$ cat src/rtl/sipo_rx_ctrl.sv
// sipo_rx_ctrl: start-bit detect, WIDTH-bit MSB-first capture, stop-bit check and
// valid/ready word hand-off. Define SIPO_RX_PARITY_EN for an even-parity bit after the data.
module sipo_rx_ctrl #(
  parameter int unsigned WIDTH = 8
) (
  input  logic             clk,
  input  logic             rst_n,
  input  logic             bit_en,
  input  logic             din,
  output logic [WIDTH-1:0] dout,
  output logic             dout_valid,
  input  logic             dout_ready,
  output logic             busy,
  output logic             frm_err,
  output logic             par_err,
  output logic             overrun
);
  localparam int unsigned   CW   = $clog2(WIDTH + 1);
  localparam logic [CW-1:0] LAST = CW'(WIDTH - 1);

`ifdef SIPO_RX_PARITY_EN
  typedef enum logic [1:0] {IDLE, DATA, PARITY, STOP} state_t;
`else
  typedef enum logic [1:0] {IDLE, DATA, STOP} state_t;
`endif

  state_t           state, state_d;
  logic [WIDTH-1:0] sr, sr_d, dout_d;
  logic [CW-1:0]    cnt, cnt_d;
  logic             stop_eval, good, load;
  logic             valid_d, busy_d, frm_d, ovr_d;
  logic             par_bad;

  always_ff @(posedge clk or negedge rst_n) begin
    if (!rst_n) state <= IDLE;
    else        state <= state_d;
  end

  always_comb begin
    state_d = state;
    if (bit_en) begin
      case (state)
        IDLE: if (!din) state_d = DATA;
`ifdef SIPO_RX_PARITY_EN
        DATA:   if (cnt == LAST) state_d = PARITY;
        PARITY: state_d = STOP;
`else
        DATA:   if (cnt == LAST) state_d = STOP;
`endif
        STOP:    state_d = IDLE;
        default: state_d = IDLE;
      endcase
    end
  end

  always_comb begin
    sr_d      = sr;
    cnt_d     = cnt;
    stop_eval = bit_en && (state == STOP);
    good      = stop_eval && din && !par_bad;
    load      = good && (!dout_valid || dout_ready);
    frm_d     = stop_eval && !din;
    ovr_d     = good && dout_valid && !dout_ready;
    dout_d    = load ? sr : dout;
    valid_d   = load ? 1'b1 : (dout_valid && !dout_ready);
    // busy also covers the cycle after the stop sample, alongside the result outputs
    busy_d    = (state_d != IDLE) || stop_eval;
    if (bit_en && (state == IDLE) && !din) cnt_d = '0;
    if (bit_en && (state == DATA)) begin
      sr_d  = {sr[WIDTH-2:0], din};
      cnt_d = cnt + CW'(1);
    end
  end

  always_ff @(posedge clk or negedge rst_n) begin
    if (!rst_n) begin
      sr         <= '0;
      cnt        <= '0;
      dout       <= '0;
      dout_valid <= 1'b0;
      busy       <= 1'b0;
      frm_err    <= 1'b0;
      overrun    <= 1'b0;
    end else begin
      sr         <= sr_d;
      cnt        <= cnt_d;
      dout       <= dout_d;
      dout_valid <= valid_d;
      busy       <= busy_d;
      frm_err    <= frm_d;
      overrun    <= ovr_d;
    end
  end

`ifdef SIPO_RX_PARITY_EN
  logic par_bad_d, par_d;

  always_comb begin
    par_bad_d = par_bad;
    if (bit_en && (state == IDLE) && !din) par_bad_d = 1'b0;
    if (bit_en && (state == PARITY))       par_bad_d = ((^sr) != din);
    par_d = stop_eval && din && par_bad;
  end

  always_ff @(posedge clk or negedge rst_n) begin
    if (!rst_n) begin
      par_bad <= 1'b0;
      par_err <= 1'b0;
    end else begin
      par_bad <= par_bad_d;
      par_err <= par_d;
    end
  end
`else
  assign par_bad = 1'b0;
  assign par_err = 1'b0;
`endif

endmodule
$ cat config.mk
export PLATFORM = asap7
export DESIGN_NAME = sipo_rx_ctrl
export DESIGN_NICKNAME = d
export VERILOG_FILES = /design/src/rtl/sipo_rx_ctrl.sv
export SDC_FILE = /design/constraint.sdc
export NUM_CORES = 1
export LEC_CHECK = 0
export ABC_AREA = 1
export ABC_CLOCK_PERIOD_IN_PS = 210
export BUFFER_PORTS_ARGS = -buffer_cell BUFx4_ASAP7_75t_R
export CORE_ASPECT_RATIO = 1.75
export CORE_MARGIN = 0.5
export CORE_UTILIZATION = 30
export CORNER = TC
export DETAILED_ROUTE_END_ITERATION = 10
export PLACE_DENSITY_LB_ADDON = 0.12
export SLEW_MARGIN = 20
export SYNTH_ARGS = -nofsm -noshare
export SYNTH_HDL_FRONTEND = slang
export SYNTH_SLANG_ARGS = --single-unit
$ cat constraint.sdc
# times in ps, capacitances in fF
create_clock -name clk -period 210 [get_ports clk]
set_input_delay 42 -clock clk [delete_from_list [all_inputs] [get_ports clk]]
set_output_delay 42 -clock clk [all_outputs]
set_load 2 [all_outputs]
### After elaboration in Yosys (flattened, before gate mapping)

Cells that the tools add are included.

* reductions and logical operators: 18
* eq/ne operators: 3
* muxes and demuxes: 7
* add/subtract/negate cells: 1

Operators by type and width (count)
* logical AND 1 bit: 10
* two-way mux 4 bit: 2
* two-way mux 2 bit: 3
* adder 4 x 1 -> 4 bit (second input constant): 1
* equality test 4 x 3 -> 1 bit (second input constant): 1
* one-hot mux 2 bit (2 select lines): 1
* nonzero test 2 bit: 2
* zero test 1 bit: 3
* equality test 2 x 1 -> 1 bit (second input constant): 1
* equality test 2 bit (second input constant): 1
* zero test 2 bit: 1
* logical OR 1 bit: 2
* two-way mux 1 bit: 1

* bits in registers: 26
* output and inout bits: 13
* input bits: 5

### Depth between registers and ports, before layout

Gate-level depths: netlist (run 1).

* depth in word-level cells: 6
* depth in mapped cells: 6

### Least setup slack after synthesis (run 1)

Ideal clock, no wire load.

* path type: flip-flop to flip-flop
* start point: register state[1]
* end point: register dout[0]
* required time: 188.2 ps
* slack: 5.7 ps
* cell stages (with the launch flop): 6
* data arrival time: 182.5 ps
* library setup time: 21.8 ps
* cell sequence: DFFASRHQNx1 INVx1 AND4x2 BUFx4f NAND3x1 NAND2x2

* cells in the longest elaborated chain, start to end: 4

RTL lines
* from (decl): RTL line 27 `state_t state, state_d;`
* from (signal assigned): RTL line 36 `else state <= state_d;`
* equality test 2 bit: RTL line 59 `stop_eval = bit_en && (state == STOP);`
* logical AND 1 bit: RTL line 59
* logical AND 1 bit: RTL line 60 `good = stop_eval && din && !par_bad;`
* logical AND 1 bit: RTL line 61 `load = good && (!dout_valid || dout_ready);`
* to (signal assigned): RTL line 87 `dout <= dout_d;`
* to (decl): RTL line 10 `output logic [WIDTH-1:0] dout,`

No other way between the ends.
A chain may end at the register's enable or synchronous reset.

### Final worst setup path (run 1)

* start point: register state[1]
* end point: register dout[4]

The elaborated chain is that of the path after synthesis.

==> results of run 1 <==
## worst max-delay path: stages, from the launching register on
cell and delay, ps:
DFFASRHQNx1_ASAP7_75t_R 69, INVx1_ASAP7_75t_R 20, AND4x2_ASAP7_75t_R 61, NAND3x1_ASAP7_75t_R 23, NAND2x2_ASAP7_75t_R 13
## kinds of logic after synthesis
logic type | synth area share [%]
other cells | 0.4298
xor+xnor | 1.576
compound gates | 14.54
simple gates | 25.07
buf+inv | 9.957
flops | 48.42
## Yosys cell counts, drive strengths merged
master     count
AND2           1
DFFASRHQN     26
AOI211         1
NAND3          8
NAND2         17
AO21          10
AO22           2
OA21           1
TIELO          1
AOI21          2
OAI21         11
TIEHI          1
AND3           1
INV           30
BUF            5
NOR2          14
XOR2           2
AND4           1
## sequential cells by signal (all words and copies together) (netlist names)
name / cells
overrun: 1
dout: 8
cnt: 4
sr: 8
busy: 1
state: 2
dout_valid: 1
frm_err: 1
## worst paths after layout
path,startpoint,end,slack (ps),depth (start not counted)
worst max-delay path,state[1]$_DFF_PN0_,dout[4]$_DFFE_PN0P_,6,4
worst min-delay path,rst_n,dout[6]$_DFFE_PN0P_,9,2
worst max register to register,state[1]$_DFF_PN0_,dout[4]$_DFFE_PN0P_,6,4
worst min register to register,dout[5]$_DFFE_PN0P_,dout[5]$_DFFE_PN0P_,66,3
max in group asynchronous,rst_n,sr[3]$_DFFE_PN0P_,179,2
min in group clk,din,sr[0]$_DFFE_PN0P_,19,2
## metal layers
layer / up-vias / share of wire [%]
M5: 0 / 4.4
M7: - / 0
M3: 31 / 56
M1: 479 / -
M4: 15 / 3.4
M6: 0 / 0
M2: 687 / 36
## power by group
group	internal (uW)	leakage (uW)	total (uW)	switching [uW]
clock	26.3	0.000358	68.4	42.1
sequential	176	0.00406	203	27.5
combinational	103	0.0128	214	111
## per-stage QoR
| step | area [sq um] | utilization [%] | power, uW |
|---|---|---|---|
| 6_report | 26.16 | 39.34 | 485.2 |
| 5_1_grt | 26.16 | 39.34 | 508.7 |
| 4_1_cts | 25.89 | 38.95 | 487.8 |
| 3_5_place_dp | 25.43 | 38.25 | 418.5 |
| 3_3_place_gp | 25.43 | 38.25 | 416.5 |
| 2_1_floorplan | 21.45 | - | 373.6 |
## area by class of cell
class	instances	area (sq um)	share of cell area, %
sequential	26	9.856	37.68
tap	80	2.333	8.919
inverter	30	1.356	5.184
clock buffer	3	0.3062	1.171
multi-input combinational	71	8.384	32.05
timing repair buffer	27	2.741	10.48
tie	27	1.181	4.515
## repair_timing
action	CTS	global route
setup buffers	1	2
gates resized for setup	0	1
hold buffers	1	0
endpoints found under the hold margin	26	0
pin swaps	0	8
cloned	0	1
setup endpoints to repair	1	14
==> impl_results.md, run 1 <==
* Result of the run: completed
* Height of the chip at about 12 um
* Max-cap check violation count at 0
* Average vias per placed instance at ~4.6
* Pins over their slew limit at 0
* Fin Hold WS at ~8.8 ps
* Die X-Extent at roughly 7.2 um
* Total standard cell area after synthesis at 20.35 sq um
* Via count of the first global-routing pass at 1259
* Most frequent cells in the layout: INVx1_ASAP7_75t_R, DFFASRHQNx1_ASAP7_75t_R, TIEHIx1_ASAP7_75t_R, BUFx4_ASAP7_75t_R, NOR2x1_ASAP7_75t_R
* Most frequent standard cell in the layout excluding fill and tap cells: INVx1_ASAP7_75t_R
* PortBufs at 16
* Cell type with the largest total area after synthesis: DFFASRHQNx1_ASAP7_75t_R
* Filler Cell Count at 346
* Area Overhead vs Synth at 28.51%
* Setup-failing EPs final at 0
* Final weighted congestion in routability-driven placement at ~0.5
* Post-synthesis sequential area ratio at 48.42%
* Number of synthesis warnings at 1
* Remaining max-slew budget at the tightest pin at 79.37%
* Gate count after technology mapping at roughly 130
* Final-report hold violation count at 0
* Clock-pin slew reported for the worst setup and hold paths after clock tree synthesis at ~26 ps
* Maximum buffer depth of the clock tree at 2
* Total clock buffers created by CTS at 3
* Detailed-route wire length per cell at 1.216 um
* Min setup slack post-route at 6.435 ps
* Final Critical Period at 203.6 ps
* GRT Resource Usage Total at 5.366%
* Yosys top cell area share at between 40 and 50%
* CP Capture Type: flip-flop
* Global-route wire length before repair at 557 um
* Wire length on M2 at 115 um
* Worst Hold Class: input pin to async pin
* Clock tree from TritonCTS: built
* M4 routed WL at 11 um
* Number of standard-cell rows in the floorplan at 40
* M3 routing resource usage after global routing at 12.00%
* Top area cells in the synthesized netlist: DFFASRHQNx1_ASAP7_75t_R, NAND2x2_ASAP7_75t_R, NAND3x1_ASAP7_75t_R
* Core Box Area at 66.48 sq um
* Setup skew after layout at between 2 and 3 ps
* Most used routing layer in global routing: M3
* Number of synthesized register bits at 26
* Number of vias after detailed routing at 1212
* # IOs at 18
* Number of design rule violations left after detail routing at 0
* M2 Use GR at 10.17%
* Cell Count Post-Placement at roughly 260
* Total half-perimeter wirelength after legalization and detailed placement at 247.5 um
* Syn Area/Cell at 0.1519 sq um
* Fraction of final layout cells with drive strength greater than 1 at 28.26%
* Final cycle utilization of the critical path at 96.94%
* Maximum fanout along the worst path at 8
* Post-route setup TNS at 0 ps
* Insertion delay of the later-clocked pin in the worst-skew pair at 54 ps
* Worst endpoint data arrival time at around 240 ps
* Number of antenna diodes at 0
* Final std cells w/o fill at 264
* WL M3 at 180 um
* Total leakage power at 0.01720 uW
* Worst Path Required at between 200 and 250 ps
* Power Dens Cells at between 15000 and 20000 nW/um^2
* Initial DRC count at 11
* H-tree lvl count at 1
* Number of clock sinks seen by CTS at 26
* Worst Tran Pin Value at 66.02 ps
* Count of different cell masters after synthesis at 25
* RSZ-0062 raised after global routing: true
* Effective utilization at floorplan at a little under a third
* Final wirelength at between 300 and 400 um
* Final layout net count at 191
* Total Die Area at 85.96 sq um
* Fmax at 4912 MHz
* Antenna Violating Nets Remaining at 0
* Startpoint-to-endpoint class of the critical path: flip-flop to flip-flop
* Worst ir drop on vdd at between 3 and 4 mV
* GR Layer Usage M4 at between 1 and 1.5%
* First-pass iteration count of the detailed router at 2
* Pin count of the biggest net entering global routing at 27
* Clock root buffer: BUFx4_ASAP7_75t_R
* Total grt overflow at 0
* Worst slack, placed at about 3.7 ps
* Critical Path Source Type: flip-flop
Note: power is estimated with default switching activity, not from simulation.
==> inputs of run 2 (changes only) <==
--- a/config.mk
+++ b/config.mk
@@ -14,6 +14,7 @@
 export CORNER = TC
 export DETAILED_ROUTE_END_ITERATION = 10
 export PLACE_DENSITY_LB_ADDON = 0.12
+export SETUP_SLACK_MARGIN = 20.0
 export SLEW_MARGIN = 20
 export SYNTH_ARGS = -nofsm -noshare
 export SYNTH_HDL_FRONTEND = slang
==> impl_results.md, run 2 (synthesis results as in run 1) <==
* Result of the run: completed
* Area taken by multi-input logic gates at ~8.7 sq um
* CP Capture Type: flip-flop
* RSZ-0062 raised after global routing: true
* GRT Resource Usage Total at 5.339%
* Worst endpoint data arrival time at 243 ps
* Worst Path Required at ~250 ps
* Total clock buffers created by CTS at 3
* Critical Path Source Type: flip-flop
* Register-to-register setup slack at 5 ps
* Number of antenna diodes at 0
* Insertion delay of the later-clocked pin in the worst-skew pair at 55 ps
* Total Die Area at 85.96 sq um
* Number of standard-cell rows in the floorplan at 40
* Cell Count Post-Placement at about 260
* First-pass iteration count of the detailed router at 2
* Fmax at slightly below 5000 MHz
* Core Box Area at between 60 and 70 sq um
* # IOs at 18
* Clock tree from TritonCTS: built
* Setup skew after layout at approximately 3.7 ps
* PortBufs at 16
* Final weighted congestion in routability-driven placement at 0.4860
* Detailed-route wire length per cell at 1.174 um
* Pin count of the biggest net entering global routing at 27
* Maximum fanout along the worst path at 8
* Average vias per placed instance at 4.521
* Final Critical Period at ~200 ps
* Fraction of final layout cells with drive strength greater than 1 at between 30 and 40%
* Worst ir drop on vdd at 3.904 mV
* Number of design rule violations left after detail routing at 0
* Register Area at 9.856 sq um
* Startpoint-to-endpoint class of the critical path: flip-flop to flip-flop
* R2R cell count at 4
* Clock-pin slew reported for the worst setup and hold paths after clock tree synthesis at 28 ps
* Most frequent standard cell in the layout excluding fill and tap cells: INVx1_ASAP7_75t_R
* H-tree lvl count at 1
* Final std cells w/o fill at 282
* Worst Tran Pin Value at about 67 ps
* Reg-to-Reg Start: state[1]$_DFF_PN0_
* Number of vias after detailed routing at 1275
* Min setup slack post-route at 5.033 ps
* Global-route wire length before repair at 561 um
* Maximum buffer depth of the clock tree at 2
* Clock root buffer: BUFx4_ASAP7_75t_R
* Pins over their slew limit at 0
* Regs by FF count: dout (8), sr (8), cnt (4)
* Total cell area at the placement stage at roughly 25 sq um
* Effective utilization at floorplan at a little under a third
* Total leakage power at 0.02054 uW
* Antenna Violating Nets Remaining at 0
* Initial DRC count at 23
* Remaining max-slew budget at the tightest pin at a little under 80%
* Final-report hold violation count at 0
* Die X-Extent at about 7.2 um
* Height of the chip at between 10 and 15 um
* Total grt overflow at 0
* Final layout net count at 208
* Setup-failing EPs final at 0
* Worst Hold Class: input pin to async pin
* Number of clock sinks seen by CTS at 26
* Via count of the first global-routing pass at around 1300
* Total half-perimeter wirelength after legalization and detailed placement at around 240 um
* Filler Cell Count at 355
* Power Dens Cells at 19420 nW/um^2
* Fin area at 28.36 sq um
* Most frequent cells in the layout: INVx1_ASAP7_75t_R, DFFASRHQNx1_ASAP7_75t_R, TIEHIx1_ASAP7_75t_R, BUFx3_ASAP7_75t_R, BUFx4f_ASAP7_75t_R
* Max-cap check violation count at 0
* Final wirelength at 331 um
* Area Overhead vs Synth at 39.32%
* Final cycle utilization of the critical path at between 90 and 100%
* Capture point of the worst reg-to-reg path: dout[2]$_DFFE_PN0P_
* Worst slack, placed at 5.039 ps
[run 2: layer usage]
metal / wire length [um] / track usage, %
M7: 0 / 0
M6: 0 / 0
M5: 11 / 2.476
M4: 11 / 0.8538
M3: 195 / 12.70
M2: 113 / 9.641
[run 2: repair_timing]
item / in CTS / in global routing
endpoints found under the hold margin: 26 / 0
pin swaps: 9 / 8
gates resized for setup: 13 / 8
gates cloned: 1 / 0
hold buffers: 1 / 0
endpoints found under the setup margin: 29 / 32
setup buffers: 11 / 9
[run 2: worst max-delay path: stages, from the launching register on]
cell	delay, ps
DFFASRHQNx1_ASAP7_75t_R	68
INVx1_ASAP7_75t_R	20
AND4x2_ASAP7_75t_R	61
NAND3x1_ASAP7_75t_R	23
NAND2x2_ASAP7_75t_R	13
[run 2: worst max-delay path by stage]
stage | startpoint | end | slack (ps)
2_1_floorplan | state[1]$_DFF_PN0_ | dout[0]$_DFFE_PN0P_ | 10
3_3_place_gp | state[1]$_DFF_PN0_ | dout[3]$_DFFE_PN0P_ | 7
3_5_place_dp | state[1]$_DFF_PN0_ | dout[2]$_DFFE_PN0P_ | 5
4_1_cts | state[1]$_DFF_PN0_ | dout[2]$_DFFE_PN0P_ | 4
5_1_grt | state[1]$_DFF_PN0_ | dout[2]$_DFFE_PN0P_ | -1
6_report | state[1]$_DFF_PN0_ | dout[2]$_DFFE_PN0P_ | 5
[run 2: cell type report]
cell class                      instances  area share [%]
Timing Repair Buffer                   44           15.73
Tap cell                               80           8.226
Inverter                               30           4.781
Clock buffer                            4           1.697
Sequential cell                        26           34.76
Tie cell                               27           4.165
Multi-Input combinational cell         71           30.64
[run 2: per-stage QoR]
step	hold WS [ps]	setup TNS (ps)	total power, uW	util [%]
floorplan	20.84	0	373.7	-
global placement	57.13	0	416.8	38.25
detailed placement	56.88	0	418.4	38.25
CTS	7.318	0	527.8	40.96
global route	7.428	-1.407	572.2	42.65
finish	7.243	0	550.8	42.65
[run 2: where the power goes]
group	internal [uW]	switching [uW]
Combinational	135	124
Clock	42.0	44.6
Sequential	175	29.9
==> inputs of run 3 (changes only) <==
--- a/config.mk
+++ b/config.mk
@@ -10,7 +10,7 @@
 export BUFFER_PORTS_ARGS = -buffer_cell BUFx4_ASAP7_75t_R
 export CORE_ASPECT_RATIO = 1.75
 export CORE_MARGIN = 0.5
-export CORE_UTILIZATION = 30
+export CORE_UTILIZATION = 52
 export CORNER = TC
 export DETAILED_ROUTE_END_ITERATION = 10
 export PLACE_DENSITY_LB_ADDON = 0.12
==> impl_results.md, run 3 (synthesis results as in run 1) <==
* Result of the run: finished with violations
* Violations in the final reports: negative setup slack
* Register-to-register setup slack at -0.7 ps
* Min setup slack post-route at -0.7096 ps
* Final wirelength at 332 um
* Most frequent standard cell in the layout excluding fill and tap cells: INVx1_ASAP7_75t_R
* Setup-failing EPs final at 3
* RSZ-0062 raised after global routing: true
* Regs by FF count: dout (8), sr (8), cnt (4)
* Chain of cells forming the critical path: INVx1 > AND4x2 > NAND3x1 > NAND2x2
* Worst Tran Pin Value at between 60 and 70 ps
* Maximum fanout along the worst path at 8
* Worst slack, placed at roughly 5.4 ps
* Global-route wire length before repair at 558 um
* Average vias per placed instance at 4.985
* R2R cell count at 4
* Number of clock sinks seen by CTS at 26
* GRT Resource Usage Total at a little over 8%
* Number of vias after detailed routing at 1326
* PortBufs at 16
* Antenna Violating Nets Remaining at 0
* Clock tree from TritonCTS: built
* First-pass iteration count of the detailed router at 2
* Pin count of the biggest net entering global routing at 27
* Total cell area at the placement stage at 24.84 sq um
* Most frequent cells in the layout: INVx1_ASAP7_75t_R, DFFASRHQNx1_ASAP7_75t_R, TIEHIx1_ASAP7_75t_R, BUFx3_ASAP7_75t_R, BUFx4f_ASAP7_75t_R
* Clock-pin slew reported for the worst setup and hold paths after clock tree synthesis at 43 ps
* Detailed-route wire length per cell at between 1 and 1.5 um
* CP Capture Type: flip-flop
* Reg-to-Reg Start: state[1]$_DFF_PN0_
* Total half-perimeter wirelength after legalization and detailed placement at roughly 220 um
* Number of design rule violations left after detail routing at 0
* Final weighted congestion in routability-driven placement at 0.5139
* Post-route setup TNS at -1.238 ps
* Delay of the slowest cell on the worst path at 73 ps
* Final Critical Period at 210.7 ps
* Total leakage power at about 0.022 uW
* Worst Setup SP: state[1]$_DFF_PN0_
* Die X-Extent at 5.729 um
* Capture point of the worst reg-to-reg path: dout[2]$_DFFE_PN0P_
* Max-cap check violation count at 0
* Final cycle utilization of the critical path at 100.3%
* Setup skew after layout at 4.780 ps
* Total clock buffers created by CTS at 3
* Total Die Area at 53.14 sq um
* Crit path to: dout[2]$_DFFE_PN0P_
* Fraction of final layout cells with drive strength greater than 1 at 38.83%
* H-tree lvl count at 1
* Effective utilization at floorplan at 54.11%
* Clock root buffer: BUFx2_ASAP7_75t_R
* Core Box Area at approximately 38 sq um
* # IOs at 18
* Worst ir drop on vdd at 6.220 mV
* Final layout net count at 212
* Power Dens Cells at 19400 nW/um^2
* Initial DRC count at 29
* Startpoint-to-endpoint class of the critical path: flip-flop to flip-flop
* Remaining max-slew budget at the tightest pin at 80.10%
* Number of antenna diodes at 0
* Worst Path Required at about 250 ps
* Final-report hold violation count at 0
* Critical Path Source Type: flip-flop
* Worst endpoint data arrival time at 246 ps
* Number of standard-cell rows in the floorplan at 30
* Fin Hold WS at 7.064 ps
* Cell type of the slowest stage on the worst timing path: DFFASRHQNx1_ASAP7_75t_R
* Utilization after layout at 75.74%
* Height of the chip at 9.276 um
* Fmax at 4746 MHz
* Fin area at 28.49 sq um
* Area Overhead vs Synth at 39.97%
* Insertion delay of the later-clocked pin in the worst-skew pair at between 50 and 60 ps
* Pins over their slew limit at 0
* Maximum buffer depth of the clock tree at 2
* Worst Hold Class: input pin to async pin
* Total grt overflow at 0
* Via count of the first global-routing pass at 1332
==> run 3: cell count changes in the layout (fill, tap and decap cells not counted), sizes merged <==
cell / delta
NAND2: +1
BUF: +3
==> run 3: worst min path at each step <==
| stage | endpoint | cells past startpoint |
|---|---|---|
| after floorplan | busy$_DFF_PN0_ | 0 |
| after global placement | dout[7]$_DFFE_PN0P_ | 1 |
| after detailed placement | dout[6]$_DFFE_PN0P_ | 1 |
| after CTS | dout[6]$_DFFE_PN0P_ | 2 |
| after global routing | dout[6]$_DFFE_PN0P_ | 2 |
| final | dout[6]$_DFFE_PN0P_ | 2 |
==> run 3: through the flow <==
step / total power (uW) / instances
detailed placement: 416.5 / 236
CTS: 538.7 / 259
global placement: 413.9 / 236
finish: 552.6 / 266
floorplan: 373.7 / 159
global route: 570.7 / 266
==> run 3: cell type report <==
cell class | count | area (sq um)
flip-flops and latches | 26 | 9.856
fillers | 197 | 9.127
multi-input cells | 72 | 8.894
repair buffers | 47 | 5.074
well taps | 60 | 1.750
inverters | 30 | 1.341
tie cells | 27 | 1.181
clock buffers | 4 | 0.3937
==> run 3: power breakdown <==
group | leakage [uW] | switching (uW) | internal [uW]
clock | 0.000443 | 43.1 | 30.8
combinational | 0.0172 | 127 | 144
sequential | 0.00406 | 32.6 | 175
total | 0.0217 | 203 | 350
==> run 3: worst max-delay path: cells and delay by family (launching register included) <==
kind	cells	cell delay, ps
and+or+nand+nor	3	97
DFF	1	73
buffers and inverters	1	20
==> run 3: routing by layer <==
metal	vias up	global-route usage [%]	routed length, um
M7	-	0	0
M6	0	0	0
M5	0	3.292	9
M4	13	1.721	15
M3	53	19.58	207
M2	737	14.42	100
M1	523	-	-
==> run 3: timing repair <==
item / CTS / global route
hold endpoints to repair: 26 / 0
gates cloned: 3 / 1
resized for setup: 23 / 5
hold buffers: 1 / 0
setup buffers: 15 / 6
setup endpoints to repair: 33 / 36
pin swaps: 12 / 3
